--- src/rtl/als_ctrl_pkg.sv ---
// Shared types and constants for the ALS (ALU / RegDesloc / multiplier) sequencer.
package als_ctrl_pkg;

  typedef enum logic [2:0] {
    S_IDLE     = 3'd0,
    S_ALU      = 3'd1,
    S_SH_LOAD  = 3'd2,
    S_SH_OP    = 3'd3,
    S_SH_CAP   = 3'd4,
    S_MUL_WAIT = 3'd5,
    S_DONE     = 3'd6
  } state_t;

  typedef enum logic [1:0] {
    OPC_ALU   = 2'b00,
    OPC_SHIFT = 2'b01,
    OPC_MUL   = 2'b10,
    OPC_RSVD  = 2'b11
  } op_class_t;

  localparam logic [2:0] RD_NOP  = 3'b000;
  localparam logic [2:0] RD_LOAD = 3'b001;
  localparam logic [2:0] RD_SLL  = 3'b010;
  localparam logic [2:0] RD_SRL  = 3'b011;
  localparam logic [2:0] RD_SRA  = 3'b100;
  localparam logic [2:0] RD_ROR  = 3'b101;
  localparam logic [2:0] RD_ROL  = 3'b110;

  localparam int unsigned MULT_TIMEOUT_DEF = 40;
  localparam int unsigned DATA_W           = 32;

  // Only the five real shift/rotate codes may be issued to RegDesloc.
  function automatic logic shift_func_legal(input logic [2:0] func);
    return (func >= RD_SLL) && (func <= RD_ROL);
  endfunction

endpackage

--- src/rtl/als_timeout_counter.sv ---
// Saturating cycle counter with synchronous clear and a terminal-count flag.
module als_timeout_counter #(
  parameter int unsigned TERMINAL = 40
) (
  input  logic clk,
  input  logic rst,
  input  logic clear,
  input  logic enable,
  output logic terminal_c
);

  localparam int unsigned W = $clog2(TERMINAL + 1);

  logic [W-1:0] count;

  assign terminal_c = (count == W'(TERMINAL));

  always_ff @(posedge clk or posedge rst) begin
    if (rst) begin
      count <= '0;
    end else if (clear) begin
      count <= '0;
    end else if (enable && !terminal_c) begin
      count <= count + W'(1);
    end
  end

endmodule

--- src/rtl/als_sequencer.sv ---
// Sequences one ALU, shift or multiply operation at a time through the ALS complex
// and returns a 64-bit result with a one-cycle done pulse.
module als_sequencer
  import als_ctrl_pkg::*;
#(
  parameter int unsigned MULT_TIMEOUT = MULT_TIMEOUT_DEF
) (
  input  logic              Clk,
  input  logic              reset,
  input  logic              start,
  output logic              ready,
  input  logic [1:0]        op_class,
  input  logic [2:0]        alu_func,
  input  logic [2:0]        shift_func,
  input  logic [4:0]        shamt,
  input  logic [DATA_W-1:0] src_a,
  input  logic [DATA_W-1:0] src_b,
  output logic              done,
  output logic              error,
  output logic [DATA_W-1:0] result_lo,
  output logic [DATA_W-1:0] result_hi,
  output logic [2:0]        ALU_sel,
  output logic [DATA_W-1:0] oper_A,
  output logic [DATA_W-1:0] oper_B,
  input  logic [DATA_W-1:0] ALU_result,
  output logic              RegDesloc_reset,
  output logic [2:0]        RegDesloc_OP,
  output logic [4:0]        NumberofShifts,
  output logic [DATA_W-1:0] Array,
  input  logic [DATA_W-1:0] Shifted_Array,
  output logic              workMult,
  input  logic [2*DATA_W-1:0] mul,
  input  logic              endMult
);

  state_t            state;
  state_t            state_next;
  logic              accept;
  logic              illegal;
  logic              mul_timeout;

  logic [DATA_W-1:0] a_q;
  logic [DATA_W-1:0] b_q;
  logic [2:0]        alu_func_q;
  logic [2:0]        shift_func_q;
  logic [4:0]        shamt_q;

  assign oper_A          = a_q;
  assign oper_B          = b_q;
  assign Array           = a_q;
  assign ALU_sel         = alu_func_q;
  assign NumberofShifts  = shamt_q;
  assign RegDesloc_reset = reset;

  als_timeout_counter #(
    .TERMINAL (MULT_TIMEOUT)
  ) u_timeout (
    .clk        (Clk),
    .rst        (reset),
    .clear      (accept),
    .enable     (state == S_MUL_WAIT),
    .terminal_c (mul_timeout)
  );

  always_ff @(posedge Clk or posedge reset) begin
    if (reset) begin
      state <= S_IDLE;
    end else begin
      state <= state_next;
    end
  end

  // Illegal requests take the ALU slot with error already set, so they share the
  // one-cycle ALU timing while the result stays zero.
  always_comb begin
    state_next = state;
    accept     = 1'b0;
    illegal    = 1'b0;
    case (state)
      S_IDLE: begin
        if (start) begin
          accept = 1'b1;
          case (op_class_t'(op_class))
            OPC_ALU:   state_next = S_ALU;
            OPC_SHIFT: begin
              if (shift_func_legal(shift_func)) begin
                state_next = S_SH_LOAD;
              end else begin
                illegal    = 1'b1;
                state_next = S_ALU;
              end
            end
            OPC_MUL:   state_next = S_MUL_WAIT;
            default: begin
              illegal    = 1'b1;
              state_next = S_ALU;
            end
          endcase
        end
      end
      S_ALU:      state_next = S_DONE;
      S_SH_LOAD:  state_next = S_SH_OP;
      S_SH_OP:    state_next = S_SH_CAP;
      S_SH_CAP:   state_next = S_DONE;
      S_MUL_WAIT: begin
        if (endMult || mul_timeout) begin
          state_next = S_DONE;
        end
      end
      S_DONE:     state_next = S_IDLE;
      default:    state_next = S_IDLE;
    endcase
  end

  // Handshake and port controls are registered from the upcoming state.
  always_ff @(posedge Clk or posedge reset) begin
    if (reset) begin
      ready        <= 1'b1;
      done         <= 1'b0;
      workMult     <= 1'b0;
      RegDesloc_OP <= RD_NOP;
    end else begin
      ready    <= (state_next == S_IDLE);
      done     <= (state_next == S_DONE);
      workMult <= (state_next == S_MUL_WAIT);
      case (state_next)
        S_SH_LOAD: RegDesloc_OP <= RD_LOAD;
        S_SH_OP:   RegDesloc_OP <= shift_func_q;
        default:   RegDesloc_OP <= RD_NOP;
      endcase
    end
  end

  // Operand latch and result capture.
  always_ff @(posedge Clk or posedge reset) begin
    if (reset) begin
      a_q          <= '0;
      b_q          <= '0;
      alu_func_q   <= '0;
      shift_func_q <= '0;
      shamt_q      <= '0;
      error        <= 1'b0;
      result_lo    <= '0;
      result_hi    <= '0;
    end else begin
      if (accept) begin
        a_q          <= src_a;
        b_q          <= src_b;
        alu_func_q   <= alu_func;
        shift_func_q <= shift_func;
        shamt_q      <= shamt;
        error        <= illegal;
        result_lo    <= '0;
        result_hi    <= '0;
      end
      case (state)
        S_ALU: begin
          if (!error) begin
            result_lo <= ALU_result;
          end
        end
        S_SH_CAP: result_lo <= Shifted_Array;
        S_MUL_WAIT: begin
          if (endMult) begin
            result_hi <= mul[2*DATA_W-1:DATA_W];
            result_lo <= mul[DATA_W-1:0];
          end else if (mul_timeout) begin
            error     <= 1'b1;
            result_hi <= '0;
            result_lo <= '0;
          end
        end
        default: ;
      endcase
    end
  end

endmodule

--- config.mk ---
export PLATFORM = asap7
export DESIGN_NAME = als_sequencer
export DESIGN_NICKNAME = d
export VERILOG_FILES = /design/src/rtl/als_ctrl_pkg.sv /design/src/rtl/als_timeout_counter.sv /design/src/rtl/als_sequencer.sv
export SDC_FILE = /design/constraint.sdc
export NUM_CORES = 1
export LEC_CHECK = 0
export BUFFER_PORTS_ARGS = -buffer_cell BUFx2_ASAP7_75t_R
export CAP_MARGIN = 0
export CORE_MARGIN = 1.2
export CORE_UTILIZATION = 30
export CORNER = BC
export CTS_CLUSTER_DIAMETER = 30
export DETAILED_ROUTE_END_ITERATION = 6
export GPL_ROUTABILITY_DRIVEN = 0
export HOLD_SLACK_MARGIN = 6.0
export PLACE_DENSITY = 0.62
export SYNTH_ARGS = -nofsm -noshare
export SYNTH_HDL_FRONTEND = slang
export SYNTH_SLANG_ARGS = --single-unit
--- constraint.sdc ---
# times in ps, capacitances in fF
create_clock -name Clk -period 420 [get_ports Clk]
set_clock_uncertainty 15 [all_clocks]
set_input_delay 42 -clock Clk [delete_from_list [all_inputs] [get_ports Clk]]
set_output_delay 42 -clock Clk [all_outputs]
set_load 5 [all_outputs]
==> results of run 1 <==
per-stage QoR:
stage / instances / hold slack, ps / area (sq um) / setup slack, ps
2_1_floorplan: 887 / 23.2 / 115 / 159
3_3_place_gp: 1342 / 27.7 / 142 / 145
3_5_place_dp: 1342 / 27.3 / 142 / 144
4_1_cts: 1650 / -26.0 / 167 / 126
5_1_grt: 1836 / 6.03 / 181 / 111
6_report: 1836 / 8.51 / 181 / 116
state kept, by name, indices dropped and copies added (netlist names):
register,cells
error,1
RegDesloc_OP,3
ready,1
workMult,1
u_timeout.count,6
result_hi,32
ALU_sel,3
done,1
oper_B,32
Array,32
state,3
NumberofShifts,5
shift_func_q,3
result_lo,32
worst paths after layout:
path / endpoint / slack [ps] / cells past startpoint
setup / recovery: result_lo[22] / 116 / 6
hold / removal: result_hi[18] / 9 / 5
setup reg to reg: result_lo[22] / 116 / 6
hold reg to reg: RegDesloc_OP[0] / 24 / 1
max in group asynchronous: Array[17] / 268 / 4
min in group asynchronous: Array[28] / 9 / 3
cell usage in the layout, fill, tap and decap left out, types with 2 or more instances in the layout:
cell type    synthesis  routed
BUFx2               60     847
DFFASRHQNx1        155     155
TIEHIx1              1     155
INVx1              155     154
OA21x2              79      79
OR2x2               75      75
NOR2x1              37      37
AO21x1              34      34
AO32x1              33      33
AO222x2             32      32
BUFx10               0      16
NAND2x1             10      10
BUFx3               10      10
AND3x1               9       9
INVx5                0       6
AND2x2               4       4
INVx3                0       4
OR4x1                3       3
OAI21x1              3       3
BUFx12               0       3
BUFx6f               7       3
OR3x2                1       2
AOI21x1              2       2
OR5x1                2       2
OA211x2              2       2
XOR2x2               2       2
AND4x1               3       2
AND5x1               2       2
INVx4                0       2
area by class of cell:
type | instances | area, sq um | share of cell area
repair buffers | 859 | 63.0 | 0.349
flip-flops and latches | 155 | 58.8 | 0.325
multi-input cells | 342 | 36.0 | 0.199
inverters | 155 | 6.81 | 0.0377
tie cells | 155 | 6.78 | 0.0376
clock buffers | 21 | 4.14 | 0.0229
well taps | 138 | 4.02 | 0.0223
clock inverters | 11 | 1.01 | 0.00557
cells by family (layout without fill, tap and decap cells):
| family | count (synthesis) | in the layout | share of synthesized area |
|---|---|---|---|
| buffers and inverters | 235 | 1046 | 0.124 |
| AOI/OAI and AO/OA | 190 | 190 | 0.205 |
| DFF | 155 | 155 | 0.543 |
| and+or+nand+nor | 150 | 150 | 0.125 |
| xor gates and xnor gates | 2 | 2 | 0.00296 |
| other | 1 | 155 | 0.000404 |
worst register-to-register path: cells and delay by family (launching register included):
family	cells	stage delay [ps]
flip-flops	1	65
AND/OR/NAND/NOR	1	83
buffers and inverters	3	52
AO/OA/AOI/OAI	2	74
repair_timing:
item,in CTS,in global routing
hold buffers,276,186
setup endpoints to repair,0,0
endpoints found under the hold margin,159,73
routing by layer:
layer,GRT usage,vias up
M7,0,-
M6,0,0
M5,0.0387,2
M4,0.0402,221
M3,0.166,805
M2,0.183,5650
M1,-,4119
power by group through the flow:
stage	sequential (mW)	combinational [mW]	clock (mW)
after detailed placement	1.07	1.98	0
after floorplan	1.04	1.59	0
final	1.05	2.44	0.529
after global routing	1.07	2.53	0.556
after CTS	1.05	2.23	0.539
after global placement	1.06	1.98	0
==> metrics.md, run 1 <==
| Metric | Value |
|---|---|
| Status | finished clean |
| Cell area power density | 22300 nW/um^2 |
| Cell taking the most area after synthesis | DFFASRHQNx1 |
| Fin crit period | 304 ps |
| Ports | 385 |
| Die height | 21.4 um |
| CP max stage delay | 82 ps |
| Internal power component | 2.42 mW |
| Synth Flop Type | DFFASRHQNx1 |
| Number of global-route vias before repair | 9655 |
| Pleak | 93.7 nW |
| WL final | 3470 um |
| Syn. warnings | 1 |
| Max Slew Vio Count | 0 |
| Final design utilization | 0.513 |
| CTS Buf Count | 17 |
| Core region area | 352 sq um |
| CP startpoint | state[0] |
| H-Tree Depth | 4 |
| Register area share after synthesis | 0.543 |
| Wire length on M2 | 1200 um |
| Avg Inst Size Synth | 0.148 sq um |
| Clock Latency Late Sink | 64 ps |
| Top cells by area, synth | DFFASRHQNx1 54%, OA21x2 7.5%, INVx1 6.3%, OR2x2 6.1%, AO222x2 5.2% |
| Switching portion of total power | 0.398 |
| CTS max path bufs | 2 |
| Hpwl dp | 2340 um |
| P_sw | 1.60 mW |
| Chip width | 21.4 um |
| Top cells by count, synth | 155 x DFFASRHQNx1, 155 x INVx1, 79 x OA21x2 |
| Total Power | 4.02 mW |
| Post-CTS Setup Bufs | 0 |
| Slowest CP cell | AND4x1 |
| Crit-path cells | INVx1 -> AND4x1 -> AO222x2 -> BUFx2 -> AO21x1 -> BUFx2 |
| CTS tree | built |
| Worst R2R Start | state[0] |
| Sink Count | 155 |
| Worst Path Arrival | 337 ps |
| Post-CTS sizing | 0 |
| Synth top area share | 0.543 |
| Async S/R FF share, synth | 1.00 |
| Comb power frac | 0.606 |
| Area grow syn2layout | 66.9% |
| HP Start | mul[50] |
| Clock transition at the registers of the reported paths | 17 ps |
| PortBufs | 384 |
| Gr ovfl total | 0 |
| M4 WL | 413 um |
| Initial DRC Count | 242 |
| Critical Path RT | 453 ps |
| Peak supply drop | 6.07 mV |
| Layout cell share with drive strength beyond 1 | 0.645 |
| Vias | 10797 |
| Crit Path Category | flop to flop |
| Worst path bufs/invs | 3 |
| RSZ-0062 raised after global routing | false |
| Period utilisation layout | 0.723 |
| Worst Path Max Fanout | 32 |
| Final hold vios | 0 |
| Least-Margin Pin Slew | 217 ps |
| Hold Path Class | primary input to flop |
| Seq pwr share | 0.262 |
| Row count | 69 |
| Synthesized cell area | 108 sq um |
| Rel. slew slack | 0.323 |
| DR WL/cell | 1.89 um |
| First-pass GRT wire length | 5090 um |
| Clk network pwr share | 0.132 |
| DRC Markers | 0 |
| Diode count | 0 |
| DR WL M3 | 1640 um |
| Initial Utilization | 0.307 |
| GRT Overall Usage | 0.0868 |
| Total iterations of the first detailed-routing run | 5 |
| Flop and latch count out of synthesis | 155 |
| Fillers | 1744 |
| Clk Tree Root Cell | BUFx4 |
| CP Launch Type | flop |
| CP most frequent cell | BUFx2 |
| Max-cap violations | 0 |
| Syn Inst Count | 733 |
| Top delay family on crit path | simple AND/OR/NAND/NOR gates |
| ANT nets after route | 0 |
| Die area | 457 sq um |
| Cell variety after synth | 34 |
| Setup TNS | 0 ps |
| Pin count of the biggest net entering global routing | 78 |
| Net count, final | 1894 |
| Vias per Instance | 5.88 |
| Max Clk Rate | 3.29 GHz |
| Final setup viols | 0 |
| Crit. End Element | flop |
Note: power is estimated with default switching activity, not from simulation.
==> run 2: changes to the inputs <==
--- a/config.mk
+++ b/config.mk
@@ -14,7 +14,7 @@
 export DETAILED_ROUTE_END_ITERATION = 6
 export GPL_ROUTABILITY_DRIVEN = 0
 export HOLD_SLACK_MARGIN = 6.0
-export PLACE_DENSITY = 0.62
+export PLACE_DENSITY = 0.6
 export SYNTH_ARGS = -nofsm -noshare
 export SYNTH_HDL_FRONTEND = slang
 export SYNTH_SLANG_ARGS = --single-unit
==> constraint.sdc (replaced) <==
# times in ps, capacitances in fF
create_clock -name Clk -period 300 [get_ports Clk]
set_clock_uncertainty 15 [all_clocks]
set_input_delay 30 -clock Clk [delete_from_list [all_inputs] [get_ports Clk]]
set_output_delay 30 -clock Clk [all_outputs]
set_load 5 [all_outputs]
==> metrics.md, run 2 (synthesized netlist as in run 1, its figures left out) <==
| Metric | Value |
|---|---|
| Rel. slew slack | 0.672 |
| Post-CTS sizing | 0 |
| First-pass GRT wire length | 5030 um |
| Most common cell after layout, fill and taps aside | BUFx2 |
| Pin count of the biggest net entering global routing | 59 |
| Net count, final | 2042 |
| Post-route insts no fill | 1984 |
| Sink Count | 155 |
| Gr ovfl total | 0 |
| Ports | 385 |
| Vias per Instance | 5.89 |
| Clock Latency Late Sink | 63 ps |
| RSZ-0062 raised after global routing | false |
| WHS Path Cells | 5 |
| PortBufs | 384 |
| Row count | 69 |
| Worst Path Max Fanout | 32 |
| Layout cell share with drive strength beyond 1 | 0.673 |
| Dpl ws | 68.5 ps |
| Wire length on M2 | 1230 um |
| ANT nets after route | 0 |
| Worst Path Arrival | 307 ps |
| Reg2reg end | result_lo[22] |
| Fin crit period | 274 ps |
| CP most frequent cell | BUFx2 |
| Total Power | 5.76 mW |
| Hold Path Class | primary input to flop |
| Crit Path Category | flop to flop |
| Final hold vios | 0 |
| WHS | 5.84 ps |
| Worst path bufs/invs | 5 |
| Commonest non-fill, non-tap cells in the layout | 994 x BUFx2, 155 x DFFASRHQNx1, 155 x TIEHIx1 |
| Period utilisation layout | 0.912 |
| Least-Margin Pin Slew | 105 ps |
| CTS Buf Count | 17 |
| R2R Setup Slk | 26 ps |
| Max Slew Vio Count | 0 |
| Vias | 11682 |
| Setup ws final | 26.4 ps |
| HP Start | ALU_result[31] |
| Max Clk Rate | 3.66 GHz |
| Crit-path cells | INVx1 -> AND4x1 -> BUFx3 -> AO222x2 -> BUFx2 -> BUFx2 -> AO21x1 -> BUFx2 |
| Die height | 21.4 um |
| Chip width | 21.4 um |
| DR WL M3 | 1830 um |
| Initial Utilization | 0.307 |
| Reg2Reg Depth | 8 |
| CP Launch Type | flop |
| Core region area | 352 sq um |
| DR WL/cell | 1.91 um |
| Cell area power density | 30000 nW/um^2 |
| Critical Path RT | 333 ps |
| Top delay family on crit path | buffers and inverters |
| WL final | 3790 um |
| Hpwl dp | 2390 um |
| Total iterations of the first detailed-routing run | 4 |
| Area grow syn2layout | 77.7% |
| Worst R2R Start | state[0] |
| Max-cap violations | 0 |
| H-Tree Depth | 4 |
| Pleak | 102 nW |
| Setup TNS | 0 ps |
| Hold path endpoint | result_lo[31] |
| Slowest CP cell | DFFASRHQNx1 |
| CTS tree | built |
| Die area | 457 sq um |
| Crit. End Element | flop |
| GRT Overall Usage | 0.0866 |
| Fillers | 1593 |
| DRC Markers | 0 |
| CTS max path bufs | 2 |
| Initial DRC Count | 170 |
| Diode count | 0 |
| Number of global-route vias before repair | 9674 |
| CP max stage delay | 64 ps |
| DP Cell Count | 1345 |
| Peak supply drop | 6.81 mV |
| Final setup viols | 0 |
| Clk Tree Root Cell | BUFx4 |
| Status | finished clean |
| M4 WL | 488 um |
| Clock transition at the registers of the reported paths | 12 ps |
[run 2: changes by cell type in the layout (fill, tap and decap cells not counted)]
cell | before | now
BUFx2 | 847 | 994
INVx5 | 6 | 3
BUFx24 | 0 | 2
BUFx6f | 3 | 5
BUFx8 | 0 | 2
INVx3 | 4 | 2
BUFx3 | 10 | 9
INVx4 | 2 | 3
[run 2: timing repair]
| item | in CTS | in global routing |
|---|---|---|
| setup buffers | 0 | 0 |
| hold buffers | 276 | 331 |
| endpoints found under the setup margin | 0 | 0 |
| endpoints found under the hold margin | 183 | 183 |
[run 2: metrics by stage]
stage,util,instance area (sq um)
after floorplan,-,115
after global placement,0.405,143
after detailed placement,0.405,143
after CTS,0.478,168
after global routing,0.546,192
final,0.546,192
[run 2: worst min-delay path, stage by stage]
cell and delay (ps):
BUFx2 11, AO222x2 19, BUFx2 13, AO21x1 12
BUFx2 12
[run 2: layout make-up]
| cell class | count | area [sq um] | area share |
|---|---|---|---|
| Tap cell | 138 | 4.02 | 0.0209 |
| Clock buffer | 25 | 4.64 | 0.0241 |
| Sequential cell | 155 | 58.8 | 0.306 |
| Multi-Input combinational cell | 342 | 36.0 | 0.187 |
| Tie cell | 155 | 6.78 | 0.0353 |
| Inverter | 155 | 6.81 | 0.0354 |
| Timing Repair Buffer | 1007 | 74.6 | 0.388 |
| Clock inverter | 7 | 0.642 | 0.00334 |
[run 2: worst max-delay path by stage]
| stage | startpoint | slack (ps) | cells past startpoint | end |
|---|---|---|---|---|
| floorplan | reset | 51 | 1 | ready |
| global placement | state[0] | 72 | 5 | result_lo[10] |
| detailed placement | state[0] | 69 | 5 | result_lo[14] |
| CTS | u_timeout.count[4] | 59 | 5 | result_hi[9] |
| global route | state[0] | 25 | 8 | result_lo[16] |
| finish | state[0] | 26 | 8 | result_lo[22] |
[run 2: power by group]
group / leakage [nW] / internal (mW) / total (mW) / switching, mW
registers: 17.8 / 1.30 / 1.47 / 0.167
logic: 79.6 / 1.76 / 3.54 / 1.78
clock network: 4.82 / 0.439 / 0.757 / 0.318
[run 2: metal layers]
layer / vias to the layer above / global-route usage / share of wire
M1: 4415 / - / -
M2: 6024 / 0.177 / 0.32
M3: 984 / 0.167 / 0.48
M4: 257 / 0.0428 / 0.13
M5: 2 / 0.0399 / 0.064
M6: 0 / 0 / 0
M7: - / 0 / 0
==> run 3: changes to the inputs <==
--- a/config.mk
+++ b/config.mk
@@ -7,6 +7,8 @@
 export LEC_CHECK = 0
 export BUFFER_PORTS_ARGS = -buffer_cell BUFx2_ASAP7_75t_R
 export CAP_MARGIN = 0
+export CELL_PAD_IN_SITES_DETAIL_PLACEMENT = 1
+export CELL_PAD_IN_SITES_GLOBAL_PLACEMENT = 2
 export CORE_MARGIN = 1.2
 export CORE_UTILIZATION = 30
 export CORNER = BC
@@ -14,7 +16,8 @@
 export DETAILED_ROUTE_END_ITERATION = 6
 export GPL_ROUTABILITY_DRIVEN = 0
 export HOLD_SLACK_MARGIN = 6.0
-export PLACE_DENSITY = 0.6
+export PLACE_DENSITY = 0.86
+export RECOVER_POWER = 25
 export SYNTH_ARGS = -nofsm -noshare
 export SYNTH_HDL_FRONTEND = slang
 export SYNTH_SLANG_ARGS = --single-unit
==> metrics.md, run 3 (synthesized netlist as in run 1, its figures left out) <==
| Metric | Value |
|---|---|
| Period utilisation layout | 0.946 |
| Most common cell after layout, fill and taps aside | BUFx2 |
| CP most frequent cell | BUFx2 |
| Final hold vios | 0 |
| Post-CTS Setup Bufs | 0 |
| Fillers | 2790 |
| WHS | 6.18 ps |
| H-Tree Depth | 4 |
| First-pass GRT wire length | 5870 um |
| Initial Utilization | 0.307 |
| Area grow syn2layout | 77.5% |
| Layout cell share with drive strength beyond 1 | 0.674 |
| DRC Markers | 0 |
| Hold Path Class | primary input to flop |
| CTS Buf Count | 17 |
| CTS max path bufs | 2 |
| CP Launch Type | flop |
| Gr ovfl total | 0 |
| Hold-fix buffers, CTS | 279 |
| Dpl ws | 51.8 ps |
| Max-cap violations | 0 |
| Max Clk Rate | 3.52 GHz |
| CTS tree | built |
| Sink Count | 155 |
| M4 WL | 593 um |
| Cell area power density | 30500 nW/um^2 |
| Final design utilization | 0.545 |
| Chip width | 21.4 um |
| Row count | 69 |
| Die area | 457 sq um |
| Max Slew Vio Count | 0 |
| Setup TNS | 0 ps |
| Vias per Instance | 6.19 |
| Commonest non-fill, non-tap cells in the layout | 1006 x BUFx2, 155 x DFFASRHQNx1, 155 x TIEHIx1, 155 x INVx1, 79 x OA21x2 |
| Pleak | 101 nW |
| Crit-path cells | NOR2x2 -> AND3x1 -> BUFx6f -> AO222x2 -> BUFx2 -> BUFx2 -> AO21x1 -> BUFx2 |
| ANT nets after route | 0 |
| DR WL M3 | 2590 um |
| Final Cell Area | 192 sq um |
| Final setup viols | 0 |
| Comb power frac | 0.619 |
| Clk network pwr share | 0.127 |
| Seq pwr share | 0.254 |
| Die height | 21.4 um |
| P_sw | 2.39 mW |
| Net count, final | 2051 |
| Wire length on M2 | 1480 um |
| DP Area | 142 sq um |
| DP Cell Count | 1349 |
| DR WL/cell | 2.49 um |
| Clk Tree Root Cell | BUFx4 |
| Setup ws final | 16.2 ps |
| Diode count | 0 |
| Pin count of the biggest net entering global routing | 65 |
| Least-Margin Pin Slew | 193 ps |
| Slowest CP cell | DFFASRHQNx1 |
| Multi-input gate area | 36.0 sq um |
| Critical Path RT | 344 ps |
| GRT Overall Usage | 0.102 |
| PortBufs | 384 |
| Hpwl dp | 2570 um |
| Worst Path Arrival | 328 ps |
| Number of global-route vias before repair | 10274 |
| Total Power | 5.85 mW |
| Crit Path Category | flop to flop |
| Register area | 58.8 sq um |
| Fin crit period | 284 ps |
| Rel. slew slack | 0.397 |
| Worst Path Max Fanout | 64 |
| WL final | 4960 um |
| Post-CTS sizing | 0 |
| Initial DRC Count | 253 |
| Clock transition at the registers of the reported paths | 12 ps |
| Total iterations of the first detailed-routing run | 4 |
| Vias | 12336 |
| CP max stage delay | 65 ps |
| Clock Latency Late Sink | 64 ps |
| Internal power component | 3.46 mW |
| RSZ-0062 raised after global routing | false |
| Core region area | 352 sq um |
| Crit. End Element | flop |
| Switching portion of total power | 0.408 |
| Status | finished clean |
| Peak supply drop | 6.73 mV |
| Ports | 385 |
| Post-route insts no fill | 1993 |
run 3: worst max-delay path, delay by kind of cell (launching register included):
family          cells  cell delay, ps
flops               1              65
buf+inv             4              62
simple gates        2              42
compound gates      2              66
run 3: path summary, 6_finish.rpt:
path / from / endpoint / slack (ps) / depth (start not counted)
max: state[0] / result_lo[18] / 16 / 8
min: shift_func[2] / shift_func_q[2] / 6 / 5
max reg2reg: state[0] / result_lo[18] / 16 / 8
min reg2reg: shift_func_q[0] / RegDesloc_OP[0] / 24 / 1
max in group asynchronous: reset / result_hi[1] / 110 / 7
min in group asynchronous: reset / oper_B[21] / 52 / 6
run 3: final cells by class:
cell class                      count  area share
Timing Repair Buffer             1016       0.388
Sequential cell                   155       0.306
Multi-Input combinational cell    342       0.188
Inverter                          155      0.0353
Tie cell                          155      0.0353
Clock buffer                       24      0.0229
Tap cell                          138      0.0210
Clock inverter                      8     0.00357
run 3: metal layers:
metal  vias up  track usage
M3        1050        0.210
M5           2       0.0383
M6           0            0
M7           -            0
M2        6567        0.203
M1        4433            -
M4         284       0.0480
run 3: power groups by stage:
stage,sequential (mW),clock [mW],combinational (mW)
after CTS,1.47,0.744,3.16
after floorplan,1.46,0,2.22
after detailed placement,1.49,0,2.81
final,1.49,0.743,3.62
after global routing,1.50,0.771,3.75
after global placement,1.48,0,2.80
